`src/rtl/intr_vec_pkg.sv`:
```
// Shared constants for the vectored interrupt controller: register map,
// CTRL bit positions and the request FSM state encoding.
package intr_vec_pkg;

   localparam logic [2:0] ADDR_CTRL   = 3'd0;
   localparam logic [2:0] ADDR_IE     = 3'd1;
   localparam logic [2:0] ADDR_MODE   = 3'd2;
   localparam logic [2:0] ADDR_PEND   = 3'd3;
   localparam logic [2:0] ADDR_ISR    = 3'd4;
   localparam logic [2:0] ADDR_DEPTH  = 3'd5;
   localparam logic [2:0] ADDR_STATUS = 3'd6;

   localparam int CTRL_GIE       = 15;
   localparam int CTRL_ERR_UNDER = 0;
   localparam int CTRL_ERR_COLL  = 1;

   typedef enum logic [1:0] {
      IDLE = 2'd0,
      REQ  = 2'd1,
      GAP  = 2'd2
   } state_e;

endpackage

```
`src/rtl/intr_pc_lifo.sv`:
```
// Hardware PC-save stack: one entry pushed per accepted interrupt, one popped
// per accepted end-of-interrupt. Overflow and underflow requests are ignored.
module intr_pc_lifo #(
   parameter int W     = 8,
   parameter int DEPTH = 4
) (
   input  logic                         clk,
   input  logic                         rst_n,
   input  logic                         push,
   input  logic                         pop,
   input  logic [W-1:0]                 push_data,
   output logic [W-1:0]                 top_data,
   output logic                         full,
   output logic                         empty,
   output logic [$clog2(DEPTH+1)-1:0]   count
);

   localparam int CW = $clog2(DEPTH + 1);
   localparam int AW = (DEPTH > 1) ? $clog2(DEPTH) : 1;

   logic [W-1:0]  mem_r [DEPTH];
   logic [CW-1:0] count_r;
   logic [AW-1:0] wr_idx_s;
   logic [AW-1:0] rd_idx_s;

   assign wr_idx_s = AW'(count_r);
   assign rd_idx_s = AW'(count_r - CW'(1));
   assign full     = (count_r == CW'(DEPTH));
   assign empty    = (count_r == CW'(0));
   assign count    = count_r;
   assign top_data = mem_r[rd_idx_s];

   // Stack storage and occupancy counter.
   always_ff @(posedge clk or negedge rst_n) begin
      if (!rst_n) begin
         count_r <= CW'(0);
         for (int i = 0; i < DEPTH; i++) begin
            mem_r[i] <= {W{1'b0}};
         end
      end else if (push && !full) begin
         mem_r[wr_idx_s] <= push_data;
         count_r         <= count_r + CW'(1);
      end else if (pop && !empty) begin
         count_r <= count_r - CW'(1);
      end
   end

endmodule

```
`src/rtl/intr_vec_ctrl.sv`:
```
// Vectored interrupt controller: N prioritised sources with enable and
// edge/level mode, nested preemption and a PC-save stack for the core FSM.
module intr_vec_ctrl
   import intr_vec_pkg::*;
#(
   parameter int              N_SRC       = 8,
   parameter int              PC_W        = 8,
   parameter int              NEST_DEPTH  = 4,
   parameter logic [PC_W-1:0] VEC_BASE    = PC_W'(8'h10),
   parameter int              VEC_STRIDE  = 4,
   parameter int              SYNC_STAGES = 2
) (
   input  logic             clk,
   input  logic             rst_n,
   input  logic [N_SRC-1:0] src_in,
   input  logic             reg_we,
   input  logic [2:0]       reg_addr,
   input  logic [15:0]      reg_wdata,
   output logic [15:0]      reg_rdata,
   output logic             irq_req,
   output logic [PC_W-1:0]  irq_vec,
   output logic [3:0]       irq_id,
   input  logic             irq_ack,
   input  logic [PC_W-1:0]  pc_in,
   input  logic             eoi,
   output logic [PC_W-1:0]  ret_pc,
   output logic             ret_valid
);

   localparam int CW = $clog2(NEST_DEPTH + 1);

   logic [N_SRC-1:0] sync_r [SYNC_STAGES];
   logic [N_SRC-1:0] prev_r, lvl_s, rise_s;
   logic             gie_r, err_under_r, err_coll_r;
   logic [N_SRC-1:0] ie_r, mode_r, pend_r, isr_r;
   state_e           state_r;
   logic             req_r, ret_valid_r;
   logic [3:0]       id_r, win_s;
   logic [PC_W-1:0]  vec_r, vec_s, ret_pc_r, lifo_top_s;
   logic             lifo_full_s, lifo_empty_s, any_s;
   logic [CW-1:0]    lifo_count_s;
   logic             ack_acc_s, eoi_ok_s;
   logic             wr_ctrl_s, wr_ie_s, wr_mode_s, wr_pend_s;
   logic [N_SRC-1:0] isr_low_s, below_s, elig_s, ack_mask_s;
   logic [N_SRC-1:0] pend_clr_s, pend_nxt_s, isr_nxt_s;
   logic             wdata_unused_s;

   assign wdata_unused_s = ^reg_wdata;

   // Input synchroniser chain plus previous-level flop for edge detection.
   always_ff @(posedge clk or negedge rst_n) begin
      if (!rst_n) begin
         for (int i = 0; i < SYNC_STAGES; i++) begin
            sync_r[i] <= {N_SRC{1'b0}};
         end
         prev_r <= {N_SRC{1'b0}};
      end else begin
         sync_r[0] <= src_in;
         for (int i = 1; i < SYNC_STAGES; i++) begin
            sync_r[i] <= sync_r[i-1];
         end
         prev_r <= lvl_s;
      end
   end

   assign lvl_s  = sync_r[SYNC_STAGES-1];
   assign rise_s = lvl_s & ~prev_r;

   assign wr_ctrl_s = reg_we && (reg_addr == ADDR_CTRL);
   assign wr_ie_s   = reg_we && (reg_addr == ADDR_IE);
   assign wr_mode_s = reg_we && (reg_addr == ADDR_MODE);
   assign wr_pend_s = reg_we && (reg_addr == ADDR_PEND);

   assign ack_acc_s = irq_ack && (state_r == REQ);
   assign eoi_ok_s  = eoi && !ack_acc_s && !lifo_empty_s;

   // Lowest set ISR bit is the active level; only strictly lower indices may
   // preempt. With ISR=0 the subtraction wraps to all ones.
   assign isr_low_s = isr_r & (~isr_r + N_SRC'(1'b1));
   assign below_s   = isr_low_s - N_SRC'(1'b1);
   assign elig_s    = (gie_r && !lifo_full_s) ? (ie_r & pend_r & ~isr_r & below_s)
                                              : {N_SRC{1'b0}};

   // Priority encoder: lowest eligible index wins.
   always_comb begin
      win_s = 4'd0;
      any_s = 1'b0;
      for (int i = N_SRC - 1; i >= 0; i--) begin
         win_s = elig_s[i] ? 4'(i) : win_s;
         any_s = any_s | elig_s[i];
      end
   end

   assign vec_s      = VEC_BASE + PC_W'(int'(win_s) * VEC_STRIDE);
   assign ack_mask_s = ack_acc_s ? ({{(N_SRC-1){1'b0}}, 1'b1} << id_r) : {N_SRC{1'b0}};

   // Edge bits: set beats clear. Level bits simply track the synchronised line.
   assign pend_clr_s = mode_r & ((wr_pend_s ? reg_wdata[N_SRC-1:0] : {N_SRC{1'b0}}) | ack_mask_s);
   assign pend_nxt_s = (mode_r & ((pend_r & ~pend_clr_s) | rise_s)) | (~mode_r & lvl_s);
   assign isr_nxt_s  = (isr_r & ~(eoi_ok_s ? isr_low_s : {N_SRC{1'b0}})) | ack_mask_s;

   // Configuration, pending, in-service, error and return registers.
   always_ff @(posedge clk or negedge rst_n) begin
      if (!rst_n) begin
         gie_r       <= 1'b0;
         err_under_r <= 1'b0;
         err_coll_r  <= 1'b0;
         ie_r        <= {N_SRC{1'b0}};
         mode_r      <= {N_SRC{1'b0}};
         pend_r      <= {N_SRC{1'b0}};
         isr_r       <= {N_SRC{1'b0}};
         ret_valid_r <= 1'b0;
         ret_pc_r    <= {PC_W{1'b0}};
      end else begin
         if (wr_ctrl_s) gie_r <= reg_wdata[CTRL_GIE];
         if (wr_ie_s)   ie_r  <= reg_wdata[N_SRC-1:0];
         if (wr_mode_s) mode_r <= reg_wdata[N_SRC-1:0];
         err_under_r <= (err_under_r & ~(wr_ctrl_s & reg_wdata[CTRL_ERR_UNDER]))
                        | (eoi && !ack_acc_s && lifo_empty_s);
         err_coll_r  <= (err_coll_r & ~(wr_ctrl_s & reg_wdata[CTRL_ERR_COLL]))
                        | (eoi && ack_acc_s);
         pend_r      <= pend_nxt_s;
         isr_r       <= isr_nxt_s;
         ret_valid_r <= eoi_ok_s;
         if (eoi_ok_s) ret_pc_r <= lifo_top_s;
      end
   end

   // Request FSM; winner and vector are tracked every cycle while in REQ.
   always_ff @(posedge clk or negedge rst_n) begin
      if (!rst_n) begin
         state_r <= IDLE;
         req_r   <= 1'b0;
         id_r    <= 4'd0;
         vec_r   <= {PC_W{1'b0}};
      end else begin
         case (state_r)
            IDLE: begin
               if (any_s) begin
                  state_r <= REQ;
                  req_r   <= 1'b1;
                  id_r    <= win_s;
                  vec_r   <= vec_s;
               end
            end
            REQ: begin
               if (ack_acc_s) begin
                  state_r <= GAP;
                  req_r   <= 1'b0;
               end else if (any_s) begin
                  id_r  <= win_s;
                  vec_r <= vec_s;
               end else begin
                  state_r <= IDLE;
                  req_r   <= 1'b0;
               end
            end
            GAP: begin
               state_r <= IDLE;
               req_r   <= 1'b0;
            end
            default: begin
               state_r <= IDLE;
               req_r   <= 1'b0;
            end
         endcase
      end
   end

   intr_pc_lifo #(
      .W     (PC_W),
      .DEPTH (NEST_DEPTH)
   ) u_lifo (
      .clk       (clk),
      .rst_n     (rst_n),
      .push      (ack_acc_s),
      .pop       (eoi_ok_s),
      .push_data (pc_in),
      .top_data  (lifo_top_s),
      .full      (lifo_full_s),
      .empty     (lifo_empty_s),
      .count     (lifo_count_s)
   );

   // Register read mux.
   always_comb begin
      reg_rdata = 16'h0000;
      case (reg_addr)
         ADDR_CTRL: begin
            reg_rdata[CTRL_GIE]       = gie_r;
            reg_rdata[CTRL_ERR_UNDER] = err_under_r;
            reg_rdata[CTRL_ERR_COLL]  = err_coll_r;
         end
         ADDR_IE:    reg_rdata = 16'(ie_r);
         ADDR_MODE:  reg_rdata = 16'(mode_r);
         ADDR_PEND:  reg_rdata = 16'(pend_r);
         ADDR_ISR:   reg_rdata = 16'(isr_r);
         ADDR_DEPTH: reg_rdata = 16'(lifo_count_s);
         ADDR_STATUS: begin
            reg_rdata[15]  = req_r;
            reg_rdata[3:0] = id_r;
         end
         default:    reg_rdata = 16'h0000;
      endcase
   end

   assign irq_req   = req_r;
   assign irq_vec   = vec_r;
   assign irq_id    = id_r;
   assign ret_pc    = ret_pc_r;
   assign ret_valid = ret_valid_r;

endmodule

```
`config.mk`:
```
export PLATFORM = asap7
export DESIGN_NAME = intr_vec_ctrl
export DESIGN_NICKNAME = d
export VERILOG_FILES = /design/src/rtl/intr_vec_pkg.sv /design/src/rtl/intr_pc_lifo.sv /design/src/rtl/intr_vec_ctrl.sv
export SDC_FILE = /design/constraint.sdc
export NUM_CORES = 1
export LEC_CHECK = 0
export BUFFER_PORTS_ARGS = -buffer_cell BUFx2_ASAP7_75t_R
export CORE_MARGIN = 1
export CORE_UTILIZATION = 30
export CORNER = BC
export DETAILED_ROUTE_END_ITERATION = 8
export GPL_TIMING_DRIVEN = 1
export PLACE_DENSITY = 0.56
export SYNTH_ARGS = -nofsm -noshare
export SYNTH_HDL_FRONTEND = slang
export SYNTH_SLANG_ARGS = --single-unit
```
`constraint.sdc`:
```
# times in ps, capacitances in fF
create_clock -name clk -period 500 [get_ports clk]
set_input_delay 0 -clock clk [delete_from_list [all_inputs] [get_ports clk]]
set_output_delay 0 -clock clk [all_outputs]
set_load 2 [all_outputs]
```
==> impl_metrics.yaml, run 1 <==
min_path:
  holdPathEnd: "u_lifo.mem_r[21]$_DFFE_PN0P_"
  hold_path_class: "primary input to flop"
  holdPathStages: 5
  min_from: "pc_in[5]"
routing:
  wl_m4_um: 104
  drc: 0
  drt_iter0_markers: 128
  num_vias: 5925
  wirelength_um: 1780
  ant_nets: 0
  wl_per_cell_um: 1.88
  drt-vias-per-instance: 6.25
  drt_first_pass_iters: 4
  m2_length_um: 762
  routed-wl-m3_um: 857
clocking:
  h-tree-depth: 3
  numCtsBuffers: 9
  clk_latency_ps: 51
  path_clk_slew_ps: 23
  cts_max_path_buffers: 2
  cts_tree: "done"
  ctsRootBufferMaster: "BUFx4"
  cts.sinks: 109
  ctsResizeCount: 0
  post-cts-setup-buffer-count: 0
global_routing:
  grt_max_degree: 110
  grt-ovfl-total: 0
  grt_pass1_vias: 5582
  grt_pass1_wl_um: 2840
  track_usage_pct: 6.42
setup_path:
  slowest_delay_ps: 55
  critPathKind: "flop to flop"
  r2r_start: "state_r[0]$_DFFE_PN0P_"
  critPathLaunchType: "flop"
  crit_buf_inv: 2
  r2r_end: "isr_r[3]$_DFF_PN0_"
  crit_cells: 6
  r2r_setup_slack_ps: 185
  crit_path_end_kind: "flop"
  path_max_fanout: 13
  r2r_cells: 6
  crit_family: "buffers and inverters"
  critical_path.startpoint: "state_r[0]$_DFFE_PN0P_"
  crit_arrival_ps: 354
  path_cells: "OR3x1, INVx1, OR3x1, INVx1, AO21x1, NAND2x1"
  crit_path_top_delay_cell: "INVx1"
  required_ps: 540
timing:
  fmax_ghz: 3.18
  skew_ps: 3.75
  slew_headroom_pct: 32.6
  min_period_ps: 315
  max_slew.worst_pin.slew_ps: 216
  timing.setup.tns_ps: 0
  grt_setup_unrepaired: "false"
  finalHoldViolCount: 0
  fin_crit_sh_pct: 63.0
  maxSlewViolCount: 0
  hold_slack_ps: 0.684
  setup_viol: 0
finish:
  layout_common_cells: "189 x BUFx2, 109 x DFFASRHQNx1, 109 x TIEHIx1"
  final_area_um2: 102
  seq_area_um2: 41.3
  nNetsFinal: 863
  syn_to_final_growth_pct: 25.4
  diodes: 0
  final_common_cell: "BUFx2"
  multi_input_area_um2: 33.5
  largest_register_ffs: 32
  top_register: "u_lifo.mem_r"
  nFillCells: 1413
  drive_gt1_share_pct: 40.2
pwr:
  p_total_mw: 1.36
  leakagePower_nw: 47.7
  powerDensity_nw_per_um2: 13300
  ir_worst_vdd_v: 0.00252
synthesis:
  async_reset_ff_share_pct: 100
  synth_top_cell_by_area: "DFFASRHQNx1"
  synth.distinct_cells: 39
  netlist.area_leader.share_pct: 50.6
  syn-cell-area_um2: 81.7
  synth_area_per_cell_um2: 0.148
  synth-seq-cells: 109
  synthFlopType: "DFFASRHQNx1"
  ys_top_cells_by_area: "DFFASRHQNx1 51%, NAND2x1 8.9%, OA21x2 8.4%"
  yosysWarnings: 1
  seq_area_frac_synth_pct: 50.6
  synthCells: 552
die:
  die-area_um2: 342
  rows: 60
  die_x_um: 18.5
  die_h_um: 18.5
  initial_core_util_pct: 30.6
  boundaryPins: 78
  core_um2: 267
placement:
  hpwl_um: 1180
  place_area_um2: 91.0
  numPortBuffers: 58
  place_congestion: 0.542
flow_run:
  drv_cap: 0
run_status:
  status: "finished, final reports clean"
cells by family (layout without fill, tap and decap cells):
group           Yosys count  in the layout  synth area share [%]
compound gates          164            164                  23.0
simple gates            161            161                  17.8
buf+inv                 115            272                  8.33
flops                   109            109                  50.6
other cells               2            121                 0.107
xor+xnor                  1              1                 0.196
worst max path at each step:
stage,end,slack [ps]
global route,isr_r[3]$_DFF_PN0_,171
finish,isr_r[3]$_DFF_PN0_,185
floorplan,u_lifo.mem_r[7]$_DFFE_PN0P_,313
CTS,isr_r[3]$_DFF_PN0_,183
detailed placement,isr_r[2]$_DFF_PN0_,185
global placement,isr_r[3]$_DFF_PN0_,186
area by class of cell:
type                    instances  area share, %
flip-flops and latches        109           40.3
inverters                      65           2.80
tie cells                     121           5.16
multi-input cells             326           32.7
clock inverters                 2          0.142
well taps                     120           3.41
clock buffers                  14           1.81
repair buffers                191           13.7
cells in the mapped netlist (6+ instances only):
cell         number
OA21x2           67
OAI21x1          10
DFFASRHQNx1     109
OR4x1             6
AND2x2           12
NAND2x1          83
AOI211x1          7
AO32x1            8
OR3x1            28
BUFx2            34
AO21x1           28
OA211x2          20
INVx1            63
BUFx3            15
NOR2x1            9
power by group:
part	leakage [nW]	internal (mW)	switching, mW
Combinational	33.0	0.331	0.279
Clock	1.62	0.0947	0.108
Sequential	13.1	0.445	0.105
timing repair:
action                     CTS  global route
hold endpoints to repair   182             5
setup endpoints to repair    0             0
hold buffers               129             2
worst reg2reg max path, stage delays in order, from the launching register on:
cell	delay, ps
DFFASRHQNx1	51
OR3x1	47
INVx1	55
OR3x1	54
INVx1	56
AO21x1	32
NAND2x1	9
metrics by stage:
| stage | instances | util (%) | setup slack, ps |
|---|---|---|---|
| CTS | 946 | 38.4 | 183 |
| detailed placement | 801 | 34.1 | 185 |
| floorplan | 671 | - | 313 |
| global route | 948 | 38.4 | 171 |
| global placement | 801 | 34.1 | 186 |
| finish | 948 | 38.4 | 185 |
layer usage:
metal / track usage, % / share of wire (%) / up-vias
M1: - / - / 2264
M2: 15.8 / 43 / 3346
M3: 12.3 / 48 / 253
M4: 1.32 / 5.8 / 62
M5: 2.08 / 3.4 / 0
M6: 0 / 0 / 0
M7: 0 / 0 / -
Note: power is estimated with default switching activity, not from simulation.
==> inputs of run 2 (changes only) <==
- ABC_AREA: not set -> 1
- PLACE_DENSITY: 0.56 -> 0.57
- clock period: 500 -> 280 ps (I/O delays scaled with it)
==> run 2 against run 1 <==
Global-route usage decreased by 0.23 points. Via count decreased by 1.0%. Sequential power increased by 53%. Die area decreased by 2.1%. Largest cell class unchanged. Design area increased by 0.73%. Clock-buffer cell count decreased by 4. Synthesized cell count increased by 3.6%. Sequential cell count unchanged. Final cell count increased by 4.7%. Power increased by 54%. Worst hold slack improved by 1.5 ps. Wire length decreased by 5.8%.
==> impl_metrics.yaml, run 2 <==
timing:
  timing.setup.tns_ps: 0
  setup_viol: 0
  grt_setup_unrepaired: "false"
  maxSlewViolCount: 0
  fmax_ghz: 4.40
  slew_headroom_pct: 63.4
  max_slew.worst_pin.slew_ps: 117
  skew_ps: 5.01
  finalHoldViolCount: 0
  min_period_ps: 227
  fin_crit_sh_pct: 81.2
finish:
  nFillCells: 1389
  layout_common_cells: "183 x BUFx2, 128 x INVx1, 109 x DFFASRHQNx1, 109 x TIEHIx1, 66 x NOR2x1"
  nNetsFinal: 908
  drive_gt1_share_pct: 28.3
  multi_input_area_um2: 30.6
  final_common_cell: "BUFx2"
  largest_register_ffs: 32
  seq_area_um2: 41.3
  diodes: 0
  top_register: "u_lifo.mem_r"
  fin_util_pct: 39.2
  syn_to_final_growth_pct: 29.4
global_routing:
  track_usage_pct: 6.20
  grt_pass1_vias: 5396
  grt_pass1_wl_um: 2660
  grt_max_degree: 35
  grt-ovfl-total: 0
die:
  core_um2: 263
  initial_core_util_pct: 30.3
  boundaryPins: 78
  die_h_um: 18.3
  rows: 60
  die-area_um2: 335
  die_x_um: 18.3
pwr:
  power_frac_seq_pct: 39.9
  ir_worst_vdd_v: 0.00654
  p_sw_uw: 855
  switching_share_pct: 40.6
  p_clk_share_pct: 16.2
  p_int_mw: 1.25
  leakagePower_nw: 44.9
  p_comb_share_pct: 43.8
  powerDensity_nw_per_um2: 20400
synthesis:
  synthCells: 572
  synth_top_cell_by_area: "DFFASRHQNx1"
  synth.distinct_cells: 30
  synthFlopType: "DFFASRHQNx1"
  ys_top_cells_by_area: "DFFASRHQNx1 52%, NOR2x1 7.2%, INVx1 7.0%"
  yosysWarnings: 1
  synthTopCellsByCount: "128 x INVx1, 109 x DFFASRHQNx1, 66 x NOR2x1, 59 x AO21x1, 44 x NAND2x1"
  netlist.area_leader.share_pct: 51.8
  seq_area_frac_synth_pct: 51.8
  synth-seq-cells: 109
  yosysMostFrequentCell: "INVx1"
  async_reset_ff_share_pct: 100
  syn-cell-area_um2: 79.8
  synth_area_per_cell_um2: 0.139
clocking:
  cts.sinks: 109
  h-tree-depth: 3
  ctsResizeCount: 0
  path_clk_slew_ps: 25
  cts_max_path_buffers: 2
  post-cts-setup-buffer-count: 0
  numCtsBuffers: 9
  ctsHoldBuffers: 120
  ctsRootBufferMaster: "BUFx4"
  clk_latency_ps: 53
  cts_tree: "done"
setup_path:
  critPathLaunchType: "flop"
  required_ps: 319
  crit_path_end_kind: "flop"
  critPathKind: "flop to flop"
  crit_arrival_ps: 266
  path_max_fanout: 8
placement:
  hpwl_um: 1190
  numPortBuffers: 58
  place_congestion: 0.546
routing:
  ant_nets: 0
  drt_iter0_markers: 117
  wl_per_cell_um: 1.69
  drc: 0
  num_vias: 5866
  drt-vias-per-instance: 5.91
  wirelength_um: 1680
  drt_first_pass_iters: 4
flow_run:
  drv_cap: 0
run_status:
  status: "finished, final reports clean"
min_path:
  hold_path_class: "primary input to asynchronous set/reset pin"
==> run 2: cell types whose count changed after synthesis, sizes merged, moves of 24 or more <==
cell / delta
NOR2: +57
OA21: -57
OR3: -29
NAND2: -35
AO21: +31
BUF: -24
INV: +67
==> run 2: power groups by stage <==
stage,Clock (mW),Combinational [mW],Sequential (mW)
after detailed placement,0,0.882,0.858
after CTS,0.347,0.930,0.842
after floorplan,0,0.725,0.847
final,0.341,0.923,0.841
after global routing,0.365,0.977,0.850
after global placement,0,0.878,0.857
==> run 2: cells by family after synthesis <==
group | count (synthesis) | synth area share (%)
buffers and inverters | 158 | 9.76
other | 2 | 0.110
DFF | 109 | 51.8
AOI/OAI and AO/OA | 131 | 18.0
and+or+nand+nor | 170 | 19.9
xor gates and xnor gates | 2 | 0.402
==> run 2: worst max-delay path, cell delays in order (launching register included) <==
cell and delay, ps:
DFFASRHQNx1 63, NAND2x2 18, OAI21x1 31, NOR2x1 21, OAI21x1 15, AOI21x1 17
INVx2 15, NAND2x2 13, NAND2x2 9, NAND2x2 7
==> run 2: layout make-up <==
type	count	area share [%]
Sequential cell	109	40.0
Multi-Input combinational cell	303	29.6
Timing Repair Buffer	192	13.8
Inverter	132	5.69
Tie cell	121	5.13
Tap cell	120	3.39
Clock inverter	6	1.29
Clock buffer	10	1.06
==> run 2: worst paths after layout <==
check                                                 start                           end  slack (ps)  cells past startpoint
min in group clk                                   pc_in[0]   u_lifo.mem_r[8]$_DFFE_PN0P_           2                      6
worst min-delay path                                  rst_n             gie_r$_DFFE_PN0P_           2                      5
worst min register to register         sync_r[14]$_DFF_PN0_            lvl_s[6]$_DFF_PN0_          29                      1
worst max register to register  u_lifo.count[1]$_DFFE_PN0P_        irq_vec[3]$_DFFE_PN0P_          53                      9
worst max-delay path            u_lifo.count[1]$_DFFE_PN0P_        irq_vec[3]$_DFFE_PN0P_          53                      9
max in group asynchronous                             rst_n  u_lifo.mem_r[31]$_DFFE_PN0P_         228                      5
==> run 2: metrics by stage <==
step	power (mW)	std cells	cell area [um^2]	worst slack (ps)	hold slack, ps
3_5_place_dp	1.74	852	91.7	56.4	1.12
6_report	2.11	993	103	52.6	2.15
3_3_place_gp	1.74	852	91.7	57.4	1.03
5_1_grt	2.19	993	103	42.0	0.122
2_1_floorplan	1.57	691	85.0	67.4	-16.9
4_1_cts	2.12	988	103	52.6	0.416
==> run 2: routing by layer <==
metal / wire length, um / global-route usage [%] / vias up
M7: 0 / 0 / -
M6: 0 / 0 / 0
M5: 71 / 2.43 / 2
M4: 120 / 1.78 / 62
M3: 799 / 12.0 / 261
M2: 689 / 14.3 / 3254
M1: - / - / 2287
